===== src/rtl/pc_sequencer.sv =====
// Instruction-cycle sequencer: walks fetch/decode/exec/mem/writeback and issues one PC command per retired instruction.
// Optional single-step gate via CTRL_SINGLE_STEP_EN (adds I_step and S_STEP); default build leaves state 7 unused.
module pc_sequencer #(
   parameter int unsigned FETCH_TIMEOUT = 8
) (
   input  logic       I_clk,
   input  logic       I_rst,
   input  logic       I_en,
   input  logic       I_mem_ready,
   input  logic [3:0] I_instr_op,
   input  logic       I_flag_zero,
`ifdef CTRL_SINGLE_STEP_EN
   input  logic       I_step,
`endif
   output logic [1:0] O_pc_op,
   output logic       O_fetch_req,
   output logic       O_decode_en,
   output logic       O_alu_en,
   output logic       O_mem_en,
   output logic       O_reg_we,
   output logic [2:0] O_state,
   output logic       O_halted,
   output logic       O_fault
);

   // state    | meaning
   // S_RESET  | PC clear, wait for enable
   // S_FETCH  | instruction fetch, wait for I_mem_ready
   // S_DECODE | latch instruction class
   // S_EXEC   | ALU operation, branch/jump resolution
   // S_MEM    | load/store data access, wait for I_mem_ready
   // S_WB     | register write-back, PC increment
   // S_HALT   | stopped (halt op or timeout) until reset
   // S_STEP   | single-step gate before fetch
   localparam logic [2:0] S_RESET  = 3'd0;
   localparam logic [2:0] S_FETCH  = 3'd1;
   localparam logic [2:0] S_DECODE = 3'd2;
   localparam logic [2:0] S_EXEC   = 3'd3;
   localparam logic [2:0] S_MEM    = 3'd4;
   localparam logic [2:0] S_WB     = 3'd5;
   localparam logic [2:0] S_HALT   = 3'd6;
   localparam logic [2:0] S_STEP   = 3'd7;

   localparam logic [1:0] PC_HOLD  = 2'b00;
   localparam logic [1:0] PC_INC   = 2'b01;
   localparam logic [1:0] PC_LOAD  = 2'b10;
   localparam logic [1:0] PC_CLEAR = 2'b11;

   localparam logic [3:0] OP_LOAD  = 4'hA;
   localparam logic [3:0] OP_STORE = 4'hB;
   localparam logic [3:0] OP_BRZ   = 4'hC;
   localparam logic [3:0] OP_JUMP  = 4'hD;
   localparam logic [3:0] OP_SKIP  = 4'hE;
   localparam logic [3:0] OP_HALT  = 4'hF;

   // Last waiting cycle index; a miss here is the FETCH_TIMEOUT-th miss.
   localparam logic [3:0] WAIT_LAST = 4'(FETCH_TIMEOUT - 1);

`ifdef CTRL_SINGLE_STEP_EN
   localparam logic [2:0] S_NEXT_FETCH = S_STEP;
`else
   localparam logic [2:0] S_NEXT_FETCH = S_FETCH;
`endif

   logic [2:0] state_q, state_d;
   logic [3:0] wait_q, wait_d;
   logic [3:0] class_q, class_d;
   logic       fault_q, fault_d;

   always_comb begin
      state_d = state_q;
      wait_d  = wait_q;
      class_d = class_q;
      fault_d = fault_q;
      if (I_en) begin
         case (state_q)
            S_RESET: begin
               state_d = S_NEXT_FETCH;
               wait_d  = 4'd0;
            end
            S_FETCH, S_MEM: begin
               if (I_mem_ready) begin
                  wait_d = 4'd0;
                  if (state_q == S_FETCH)       state_d = S_DECODE;
                  else if (class_q == OP_LOAD)  state_d = S_WB;
                  else                          state_d = S_NEXT_FETCH;
               end else if (wait_q == WAIT_LAST) begin
                  state_d = S_HALT;
                  fault_d = 1'b1;
               end else begin
                  wait_d = wait_q + 4'd1;
               end
            end
            S_DECODE: begin
               class_d = I_instr_op;
               state_d = (I_instr_op == OP_HALT) ? S_HALT : S_EXEC;
            end
            S_EXEC: begin
               wait_d = 4'd0;
               if (class_q <= 4'h9)                              state_d = S_WB;
               else if (class_q == OP_LOAD || class_q == OP_STORE) state_d = S_MEM;
               else                                              state_d = S_NEXT_FETCH;
            end
            S_WB: begin
               state_d = S_NEXT_FETCH;
               wait_d  = 4'd0;
            end
            S_HALT: state_d = S_HALT;
`ifdef CTRL_SINGLE_STEP_EN
            S_STEP: begin
               if (I_step) begin
                  state_d = S_FETCH;
                  wait_d  = 4'd0;
               end
            end
`endif
            default: state_d = S_RESET;
         endcase
      end
   end

   // PC command: state-decoded, qualified by the branch flag and the store-completion handshake.
   always_comb begin
      O_pc_op = PC_HOLD;
      if (I_en) begin
         case (state_q)
            S_RESET: O_pc_op = PC_CLEAR;
            S_EXEC: begin
               if (class_q == OP_JUMP)      O_pc_op = PC_LOAD;
               else if (class_q == OP_BRZ)  O_pc_op = I_flag_zero ? PC_LOAD : PC_INC;
               else if (class_q == OP_SKIP) O_pc_op = PC_INC;
            end
            S_MEM:   if (class_q == OP_STORE && I_mem_ready) O_pc_op = PC_INC;
            S_WB:    O_pc_op = PC_INC;
            default: O_pc_op = PC_HOLD;
         endcase
      end
   end

   assign O_fetch_req = (state_q == S_FETCH);
   assign O_decode_en = (state_q == S_DECODE);
   assign O_alu_en    = (state_q == S_EXEC);
   assign O_mem_en    = (state_q == S_MEM);
   assign O_reg_we    = (state_q == S_WB);
   assign O_halted    = (state_q == S_HALT);
   assign O_fault     = fault_q;
   assign O_state     = state_q;

   always_ff @(posedge I_clk) begin
      if (I_rst) begin
         state_q <= S_RESET;
         wait_q  <= 4'd0;
         class_q <= 4'd0;
         fault_q <= 1'b0;
      end else begin
         state_q <= state_d;
         wait_q  <= wait_d;
         class_q <= class_d;
         fault_q <= fault_d;
      end
   end

endmodule


===== config.mk =====
export PLATFORM = ihp-sg13g2
export DESIGN_NAME = pc_sequencer
export DESIGN_NICKNAME = d
export VERILOG_FILES = /design/src/rtl/pc_sequencer.sv
export SDC_FILE = /design/constraint.sdc
export NUM_CORES = 1
export LEC_CHECK = 0
export BUFFER_PORTS_ARGS = -buffer_cell sg13g2_buf_2
export CORE_AREA = 18 18 81 84
export CTS_BUF_LIST = sg13g2_buf_2 sg13g2_buf_4 sg13g2_buf_8
export DETAILED_ROUTE_END_ITERATION = 10
export DIE_AREA = 0 0 99 102
export REMOVE_ABC_BUFFERS = 1
export SYNTH_ARGS = -nofsm -noshare
export SYNTH_HDL_FRONTEND = slang
export SYNTH_SLANG_ARGS = --single-unit

===== constraint.sdc =====
create_clock -name I_clk -period 1.3 [get_ports I_clk]
set_input_delay 0.26 -clock I_clk [delete_from_list [all_inputs] [get_ports I_clk]]
set_output_delay 0.26 -clock I_clk [all_outputs]
set_load 0.02 [all_outputs]

-- Yosys cells after proc, flatten, opt, wreduce, memory -nomap -nowiden
Index checks and enable logic that the tools add are counted.
- bits in registers: 12
- input bits: 9
- output and inout port bits: 12
- word-level logic and storage cells: 51
- add/sub/neg operators: 1
- $lt $le $gt $ge: 1
- equal/unequal tests: 15
- multiplexer cells: 18
- bitwise gates (word level): 1
- reduce and logical (&&, ||, !) cells: 11
- operators with widths (cell ; number):
    $eq 4x4->1 const B ; 6
    $mux 3 ; 7
    $pmux 3 s5 ; 1
    $eq 3x3->1 const B ; 3
    $mux 2 ; 4
    $mux 4 ; 2
    $pmux 2 s4 ; 1
    $pmux 4 s2 ; 1
    $eq 3x2->1 const B ; 2
    $ne 3x3->1 const B ; 2
    $add 4x1->4 const B ; 1
    $eq 4x3->1 const B ; 1
    $le 4x4->1 const B ; 1
    $reduce_and 2->1 ; 2
    $reduce_and 4->1 ; 1
    $reduce_or 2->1 ; 2
    $eq 3x1->1 const B ; 1
    $logic_not 3->1 ; 1
    $reduce_and 3->1 ; 1
    $reduce_or 3->1 ; 1
    $mux 1 ; 2
    $reduce_bool 2->1 ; 1
    $logic_and 1x1->1 ; 1
    $logic_or 1x1->1 ; 1
    $not 1->1 ; 1

-- Depth between registers and ports, before layout
Gate-level depths: netlist of the first run.
- word-level depth: 6
- mapped depth: 6
- depth with buffers taken out: 5

-- Worst setup path before layout of the first run
No wires, ideal clock.
- kind: register -> output
- start point: reg state_q[1], in the netlist O_state[1]
- end point: out O_pc_op[1]
- arrival: 0.874 ns
- required time: 1.040 ns
- path slack: 0.166 ns
- cell stages (with the launch flop): 6
- path buffers: 1
- path through: dfrbpq_1 -> buf_8 -> nand3_1 -> nor4_1 -> a21oi_1 -> nor3_1
- longest elaborated chain between the ends: 3
- elaborated cells between the ends (all ways): 6
- classes of those cells: eq/ne: 3; mux: 2; reduce/logical: 1
- RTL lines (what ; RTL line ; text):
    start: declaration ; 65 ; logic [2:0] state_q, state_d;
    start signal: assignment ; 156 ; state_q <= state_d;
    $eq 3x3->1 (tied with other cells) ; 126 ; case (state_q)
    $pmux 2 s4 * ; 126 ;
    $mux 2 * ; 125 ; if (I_en) begin
    end: declaration ; 15 ; output logic [1:0] O_pc_op,
Every way passes the cells marked *; elsewhere a longest branch is shown, timed or not.

-- Final worst setup path of the first run
- start point: reg class_q[2]
- end point: out O_pc_op[0]
- longest elaborated chain between the ends: 6
- elaborated cells between the ends (all ways): 11
- classes of those cells: eq/ne: 4; mux: 6; reduce/logical: 1
- RTL lines (what ; RTL line ; text):
    start: declaration ; 67 ; logic [3:0] class_q, class_d;
    start signal: assignment ; 158 ; class_q <= class_d;
    $eq 4x4->1 ; 131 ; else if (class_q == OP_SKIP) O_pc_op = PC_INC;
    $mux 1 ; 131 ;
    $mux 2 ; 130 ; else if (class_q == OP_BRZ) O_pc_op = I_flag_zero ? PC_LOAD : PC_INC;
    $mux 2 ; 129 ; if (class_q == OP_JUMP) O_pc_op = PC_LOAD;
    $pmux 2 s4 * ; 126 ;
    $mux 2 * ; 125 ;
Marks and branches as above.

==> results.toml, run 1 <==
[placement]
place_congestion = 0.472
io_buffers = 20
place_area_um2 = 1740
pre_cts_slack_ns = 0.213
hpwl_um = 2310

[worst_setup_path]
r2r_start = "class_q[2]"
slowest_stage = "dfrbpq_2"
rrSetupSlack_ns = 0.28
worstPathCellList = "nand3_1, buf_1, nor4_2, o21ai_1, inv_1, buf_2"
max_stage_delay_ns = 0.22
criticalPathCategory = "reg -> out"
critPathLaunchType = "flip-flop"
cp.required_ns = 1.04
startpoint = "class_q[2]"
end_kind = "output pin"
crit_fanout = 3
reg2reg_to = "O_state[2]"
arrival_ns = 1.00
worstRegToRegCells = 7

[synthesis]
yosysSeqAreaShare = 0.385
synth_area_per_cell_um2 = 14.8
syn_inst = 103
ys_warn_count = 1
ys_seq_elements = 12
synthDistinctLibCells = 32
synth_area_um2 = 1530

[timing]
maxSlewHeadroom = 0.938
setup_viol = 0
slew_violations = 0
hold_viol = 0
fin_ws_ns = 0.0382
fin_skew_ns = 0.0107
tightest_slew_ns = 0.155
drv_fanout = 0
timing.fmax_mhz = 793
min_period_over_period = 0.971
min_period_ns = 1.26

[min_path]
hold_path_depth = 2
worstHoldPathType = "in -> reg"
hold_end = "class_q[0]"
hp-start = "I_rst"

[global_routing]
grt_usage = 0.0422
grt_pass1_vias = 808
antenna_found_initial = 0
grt_pass1_wl_um = 4800
grt_max_degree = 9
overflow = 0

[floorplanning]
core_area_um2 = 4010
die_x_um = 99
die_y_um = 102
io_pins = 21
taps = 0
rows = 17
dieArea_um2 = 10100
initial_utilization = 0.381

[finish]
layout_common_cells = "buf_2 (25), a21oi_1 (13), tiehi (12)"
drive_gt1_frac = 0.319
final_common_cell = "buf_2"
fin_nets = 152
syn_to_final_growth_pct = 20.2
fillCellCount = 252
design_area_um2 = 1840
diodes = 0

[drt]
drc_errors = 0
first_iter_violations = 75
vias = 833
metal4_length_um = 84
viasPerCell = 5.91
drt-wirelength-per-cell_um = 22.0
final_antenna_net_count = 0
drt-metal2-wl_um = 1740
firstDrtPassIters = 4
metal3_length_um = 1280
wl_um = 3100

[pwr]
vdd_drop_max_uv = 4060
p_leak_nw = 143
powerDensity_nw_per_um2 = 447

[cts]
insertion_delay_ns = 0.17
clk_pin_slew_ns = 0.08
root_buffer = "buf_2"
clk_path_buf_depth = 2
cts_buffers = 3
cts_sinks = 12
cts_hold_buf = 0
cts_tree = "built"
htreeDepth = 1

[run]
cap_violations = 0

[outcome]
status = "finished clean"
## Yosys cell counts
cell / instances / area [um2]
inv_1: 7 / 38.1
nand2_2: 2 / 21.8
nand2b_2: 2 / 29.0
nor3_1: 5 / 45.4
o21ai_1: 7 / 63.5
nor2_2: 1 / 10.9
and3_1: 1 / 12.7
nand3_1: 3 / 27.2
buf_8: 1 / 23.6
tiehi: 1 / 7.26
nor4_1: 2 / 21.8
dfrbpq_1: 12 / 588
and4_1: 2 / 29.0
nand4_1: 1 / 10.9
nand2b_1: 5 / 45.4
nand2_1: 7 / 50.8
buf_16: 1 / 45.4
a221oi_1: 1 / 14.5
a21oi_1: 13 / 118
nor2_1: 5 / 36.3
buf_1: 1 / 7.26
mux2_1: 4 / 72.6
or4_1: 1 / 14.5
nor2b_1: 8 / 72.6
a21oi_2: 1 / 14.5
inv_2: 1 / 7.26
or2_1: 1 / 9.07
nor3_2: 2 / 32.7
and2_1: 2 / 18.1
nor2b_2: 1 / 12.7
a21o_1: 1 / 12.7
a21o_2: 1 / 14.5
## timing repair
action | 4_1_cts | 5_1_grt
endpoints found under the setup margin | 1 | 2
gates resized for setup | 1 | 9
pin swaps | 0 | 1
setup buffers | 0 | 3
endpoints found under the hold margin | 0 | 0
## logic make-up after synthesis
logic type,share of synthesized area
other cells,0.00475
simple gates,0.328
mux,0.0475
compound gates,0.156
buf+inv,0.0796
flops,0.385
## routing by layer
| layer | vias up | track usage | part of all wire |
|---|---|---|---|
| Metal5 | - | 0 | 0 |
| Metal4 | 0 | 0 | 0.027 |
| Metal3 | 22 | 0.0598 | 0.41 |
| Metal2 | 384 | 0.115 | 0.56 |
| Metal1 | 427 | - | - |
## power by group
| group | total [mW] | internal [mW] | switching, mW |
|---|---|---|---|
| clock | 0.123 | 0.0464 | 0.0760 |
| combinational | 0.172 | 0.0714 | 0.101 |
| sequential | 0.526 | 0.515 | 0.0109 |
| total | 0.820 | 0.632 | 0.188 |
## state kept, by name, indices dropped and copies added (netlist names)
name     flops
O_fault      1
O_state      3
class_q      4
wait_q       4
## per-stage QoR
stage               hold slack, ns  total power [mW]  TNS [ns]  std cells  utilization
finish                       0.240             0.820         0        141        0.458
global route                 0.231             0.856   -0.0884        141        0.458
CTS                          0.237             0.817         0        138        0.442
detailed placement           0.288             0.697         0        135        0.435
global placement             0.282             0.696         0        135        0.435
floorplan                    0.276             0.637         0        111            -
## worst max-delay path by stage
stage                     slack (ns)    endpoint  cells past startpoint
after floorplan                 0.15  O_pc_op[1]                      4
after global placement          0.20  O_pc_op[1]                      5
after detailed placement        0.21  O_state[2]                      6
after CTS                       0.02  O_pc_op[0]                      5
after global routing           -0.05  O_pc_op[1]                      5
final                           0.04  O_pc_op[0]                      6
## worst max-delay path, delay by kind of cell, from the launching register on
kind | cells | cell delay (ns)
flops | 1 | 0.22
compound gates | 1 | 0.08
simple gates | 2 | 0.27
buf+inv | 3 | 0.27
## cell type report
cell class / instances / area, um2 / share of cell area
Clock buffer: 3 / 27.2 / 0.0148
Inverter: 8 / 45.4 / 0.0247
Multi-Input combinational cell: 79 / 836 / 0.456
Sequential cell: 12 / 597 / 0.325
Tie cell: 12 / 87.1 / 0.0474
Timing Repair Buffer: 27 / 243 / 0.132
No activity file was read; power rests on OpenSTA's default activity.
==> run 2, diff against run 1 <==
--- a/config.mk
+++ b/config.mk
@@ -5,11 +5,11 @@
 export SDC_FILE = /design/constraint.sdc
 export NUM_CORES = 1
 export LEC_CHECK = 0
-export BUFFER_PORTS_ARGS = -buffer_cell sg13g2_buf_2
-export CORE_AREA = 18 18 81 84
+export BUFFER_PORTS_ARGS = -buffer_cell sg13g2_buf_4
+export CORE_AREA = 20 20 83 86
 export CTS_BUF_LIST = sg13g2_buf_2 sg13g2_buf_4 sg13g2_buf_8
 export DETAILED_ROUTE_END_ITERATION = 10
-export DIE_AREA = 0 0 99 102
+export DIE_AREA = 0 0 103 106
 export REMOVE_ABC_BUFFERS = 1
 export SYNTH_ARGS = -nofsm -noshare
 export SYNTH_HDL_FRONTEND = slang
==> results.toml, run 2 (same netlist as run 1, synthesis figures left out) <==
[pwr]
seqPwrFrac = 0.619
power_switching_share = 0.233
powerDensity_nw_per_um2 = 436
power.switching_mw = 0.197
combinationalPowerShare = 0.229
vdd_drop_max_uv = 4010
power_mw = 0.846
clkPwrFrac = 0.152
p_leak_nw = 122
p_int_mw = 0.649

[run]
cap_violations = 0

[worst_setup_path]
rrSetupSlack_ns = 0.19
crit_fanout = 5
worstRegToRegCells = 6
reg2reg_to = "O_state[0]"
max_stage_delay_ns = 0.23
worstPathCellList = "nand3_1, nor4_2, a21oi_1, nor3_2, buf_4"
criticalPathCategory = "reg -> out"
critPathBufInv = 1
critPathLaunchType = "flip-flop"
cp_num_cells = 5
r2r_start = "O_state[2]"
crit_family = "simple AND/OR/NAND/NOR gates"
cp.required_ns = 1.04
arrival_ns = 0.99
slowest_stage = "dfrbpq_2"
end_kind = "output pin"

[outcome]
status = "finished clean"

[global_routing]
grt_pass1_wl_um = 5010
antenna_found_initial = 0
grt_max_degree = 9
overflow = 0
grt_usage = 0.0414
grt_pass1_vias = 852

[drt]
vias = 813
first_iter_violations = 57
wl_um = 3050
viasPerCell = 5.77
drt-wirelength-per-cell_um = 21.6
final_antenna_net_count = 0
firstDrtPassIters = 4
drc_errors = 0

[cts]
cts_buffers = 3
cts_sinks = 12
cts_tree = "built"
clk_pin_slew_ns = 0.07
cts_hold_buf = 0
htreeDepth = 1
insertion_delay_ns = 0.17
clk_path_buf_depth = 2
root_buffer = "buf_2"

[placement]
place_area_um2 = 1860
io_buffers = 20
hpwl_um = 2380
pre_cts_slack_ns = 0.171
place_congestion = 0.475
placed_cells = 136

[min_path]
worstHoldPathType = "in -> reg"
hold_end = "O_fault"
hp-start = "I_rst"
hold_path_depth = 2

[floorplanning]
initial_utilization = 0.405
rows = 16
core_area_um2 = 3770
die_y_um = 106
dieArea_um2 = 10900
io_pins = 21
taps = 0
die_x_um = 103

[timing]
tightest_slew_ns = 0.169
maxSlewHeadroom = 0.933
hold_viol = 0
fin_ws_ns = 0.0461
min_period_over_period = 0.965
drv_fanout = 0
fin_skew_ns = 0.00303
min_period_ns = 1.25
slew_violations = 0
setup_viol = 0
timing.fmax_mhz = 798

[finish]
layout_common_cells = "buf_4 (20), a21oi_1 (13), tiehi (12)"
syn_to_final_growth_pct = 27.1
final_common_cell = "buf_4"
diodes = 0
drive_gt1_frac = 0.305
fin_cells = 141
fin_nets = 152
finish.utilization = 0.514
design_area_um2 = 1940
-- run 2: cell types whose count changed in the layout (fill, tap and decap cells not counted) --
cell	change
dfrbpq_2	-1
dfrbpq_1	+1
nor3_2	+1
buf_1	+2
buf_2	-21
nor3_1	-1
buf_4	+19
-- run 2: stage by stage --
step | setup TNS (ns) | hold WS, ns
after floorplan | 0 | 0.276
after global placement | 0 | 0.282
after detailed placement | 0 | 0.288
after CTS | 0 | 0.221
after global routing | -0.0301 | 0.219
final | 0 | 0.226
-- run 2: how the worst max path moves through the flow --
stage / startpoint / to / slack [ns]
global placement: O_state[2] / O_pc_op[0] / 0.20
CTS: O_state[1] / O_pc_op[1] / 0.0005
finish: O_state[1] / O_pc_op[1] / 0.05
floorplan: O_state[1] / O_pc_op[1] / 0.15
detailed placement: O_state[1] / O_pc_op[1] / 0.17
global route: O_state[1] / O_pc_op[1] / -0.02
-- run 2: cell type report --
type	instances	area (um2)
multi-input combinational	79	844
sequential	12	595
inverter	8	45.4
tie	12	87.1
fill	241	1830
clock buffer	3	27.2
timing repair buffer	27	343
-- run 2: power by group through the flow --
| stage | combinational [mW] | clock, mW | sequential (mW) |
|---|---|---|---|
| final | 0.194 | 0.129 | 0.524 |
| after global routing | 0.213 | 0.146 | 0.523 |
| after CTS | 0.189 | 0.133 | 0.522 |
| after detailed placement | 0.185 | 0 | 0.533 |
| after global placement | 0.186 | 0 | 0.532 |
| after floorplan | 0.0953 | 0 | 0.541 |
-- run 2: worst reg2reg max path: cells and delay by family, from the launching register on --
kind | cells | stage delay, ns
AO/OA/AOI/OAI | 3 | 0.35
buffers and inverters | 1 | 0.13
flip-flops | 1 | 0.23
AND/OR/NAND/NOR | 2 | 0.28
-- run 2: routing by layer --
layer	vias to the layer above	wire length, um	GRT usage
Metal5	-	0	0
Metal3	18	1300	0.0602
Metal4	0	82	0
Metal2	368	1660	0.114
Metal1	427	-	-
-- run 2: repair_timing --
action / 4_1_cts / 5_1_grt
resized for setup: 2 / 7
endpoints found under the hold margin: 0 / 0
pin swaps: 0 / 2
setup buffers: 1 / 1
setup endpoints to repair: 2 / 3
==> run 3, diff against run 2 <==
--- a/config.mk
+++ b/config.mk
@@ -5,7 +5,8 @@
 export SDC_FILE = /design/constraint.sdc
 export NUM_CORES = 1
 export LEC_CHECK = 0
-export BUFFER_PORTS_ARGS = -buffer_cell sg13g2_buf_4
+export ABC_AREA = 1
+export BUFFER_PORTS_ARGS = -buffer_cell sg13g2_buf_2
 export CORE_AREA = 20 20 83 86
 export CTS_BUF_LIST = sg13g2_buf_2 sg13g2_buf_4 sg13g2_buf_8
 export DETAILED_ROUTE_END_ITERATION = 10
==> results.toml, run 3 <==
[synthesis]
synthDistinctLibCells = 19
yosys-top-cells-count = "nor2_1 (22), nand2_1 (21), inv_1 (15)"
synth_top_area_cell = "dfrbpq_1"
yosys_most_used_dff = "dfrbpq_1"
synth_area_um2 = 1520
ys_warn_count = 1
ys_seq_elements = 12
synth_area_leaders = "dfrbpq_1 (39%), nor2_1 (10%), nand2_1 (10%), a21oi_1 (6.6%), nand3_1 (6.6%)"
synth_area_per_cell_um2 = 12.2
synth.top_cell.area_share = 0.386
yosysSeqAreaShare = 0.386
syn_inst = 125
synth.most_common_cell = "nor2_1"

[cts]
cts_tree = "built"
cts_buffers = 3
htreeDepth = 1
cts_sinks = 12
insertion_delay_ns = 0.17
clk_pin_slew_ns = 0.07
root_buffer = "buf_2"
clk_path_buf_depth = 2

[drt]
wl_um = 3100
final_antenna_net_count = 0
vias = 856
first_iter_violations = 25
viasPerCell = 5.07
drt-wirelength-per-cell_um = 18.3
firstDrtPassIters = 4
drc_errors = 0

[placement]
hpwl_um = 2560
place_congestion = 0.526
io_buffers = 20
place_area_um2 = 1780

[global_routing]
grt_usage = 0.0416
overflow = 0
metal3_usage = 0.0704
grt_max_degree = 9
grt_pass1_wl_um = 5000
antenna_found_initial = 0
grt_util_metal2 = 0.100
grt_pass1_vias = 859
grt_busiest_layer = "Metal2"
use_metal4 = 0

[run]
cap_violations = 0

[timing]
setup_viol = 0
min_period_over_period = 0.931
drv_fanout = 0
min_period_ns = 1.21
maxSlewHeadroom = 0.927
hold_viol = 0
slew_violations = 0
timing.fmax_mhz = 826
tightest_slew_ns = 0.182
fin_skew_ns = 0.00380
grt_setup_unrepaired = "yes"

[worst_setup_path]
crit_fanout = 4
crit_end = "O_pc_op[0]"
cp.required_ns = 1.04
end_kind = "output pin"
reg2reg_to = "class_q[2]"
r2r_start = "O_state[1]"
critPathLaunchType = "flip-flop"
startpoint = "O_state[0]"
worstRegToRegCells = 8
criticalPathCategory = "reg -> out"
rrSetupSlack_ns = 0.28
arrival_ns = 0.95

[floorplanning]
die_x_um = 103
initial_utilization = 0.403
io_pins = 21
rows = 16
core_area_um2 = 3770
dieArea_um2 = 10900
taps = 0
die_y_um = 106

[pwr]
power_mw = 0.900
vdd_drop_max_uv = 3250
p_leak_nw = 118
powerDensity_nw_per_um2 = 474

[finish]
layout_common_cells = "buf_2 (25), nor2_1 (20), nand2_1 (18)"
final_common_cell = "buf_2"
design_area_um2 = 1900
drive_gt1_frac = 0.266
fillCellCount = 257
diodes = 0
fin_nets = 180
syn_to_final_growth_pct = 24.8

[min_path]
worstHoldPathType = "in -> reg"
hp-start = "I_rst"
hold_path_depth = 2

[outcome]
status = "finished clean"
## run 3: kinds of logic (layout without fill, tap and decap cells)
kind of cell / count (synthesis) / after routing / synth area share
other: 1 / 12 / 0.00477
AND/OR/NAND/NOR: 72 / 72 / 0.390
XOR/XNOR: 1 / 1 / 0.00954
AO/OA/AOI/OAI: 20 / 20 / 0.126
buffers and inverters: 19 / 52 / 0.0834
flip-flops: 12 / 12 / 0.386
## run 3: worst min-delay path by stage
stage	to	slack [ns]
final	O_fault	0.22
after global placement	O_fault	0.28
after floorplan	wait_q[3]	0.27
after CTS	O_fault	0.22
after global routing	O_fault	0.20
after detailed placement	wait_q[3]	0.29
## run 3: critical path: stages, from the launching register on
cell and delay [ns]:
dfrbpq_1 0.19, inv_1 0.07, nand2_2 0.10, nor3_2 0.11, nand4_1 0.11, a21oi_1 0.09
buf_2 0.11
## run 3: per-stage QoR
stage | utilization | TNS [ns] | hold slack, ns | cells | setup WS, ns
after floorplan | - | 0 | 0.266 | 135 | 0.144
after global placement | 0.472 | 0 | 0.279 | 158 | 0.157
after detailed placement | 0.472 | 0 | 0.288 | 158 | 0.135
after CTS | 0.485 | 0 | 0.217 | 162 | 0.00621
after global routing | 0.503 | -0.0181 | 0.202 | 169 | -0.0181
final | 0.503 | 0 | 0.220 | 169 | 0.0896
## run 3: layout make-up
| class | count | area (um2) | area share |
|---|---|---|---|
| Multi-Input combinational cell | 93 | 826 | 0.435 |
| Sequential cell | 12 | 591 | 0.311 |
| Timing Repair Buffer | 31 | 265 | 0.139 |
| Inverter | 18 | 103 | 0.0544 |
| Tie cell | 12 | 87.1 | 0.0458 |
| Clock buffer | 3 | 27.2 | 0.0143 |
## run 3: repair_timing
item / CTS / global route
pin swaps: 1 / 1
hold buffers: 0 / 0
endpoints found under the setup margin: 2 / 3
resized for setup: 4 / 6
setup buffers: 1 / 7
## run 3: power by group
group	switching [mW]	internal, mW	total [mW]
logic	0.143	0.0916	0.235
registers	0.0138	0.527	0.540
clock network	0.0782	0.0464	0.125
total	0.235	0.665	0.900
## run 3: per-layer routing
| metal | up-vias | wire [um] |
|---|---|---|
| Metal5 | - | 0 |
| Metal4 | 0 | 21 |
| Metal3 | 4 | 1470 |
| Metal2 | 366 | 1610 |
| Metal1 | 486 | - |
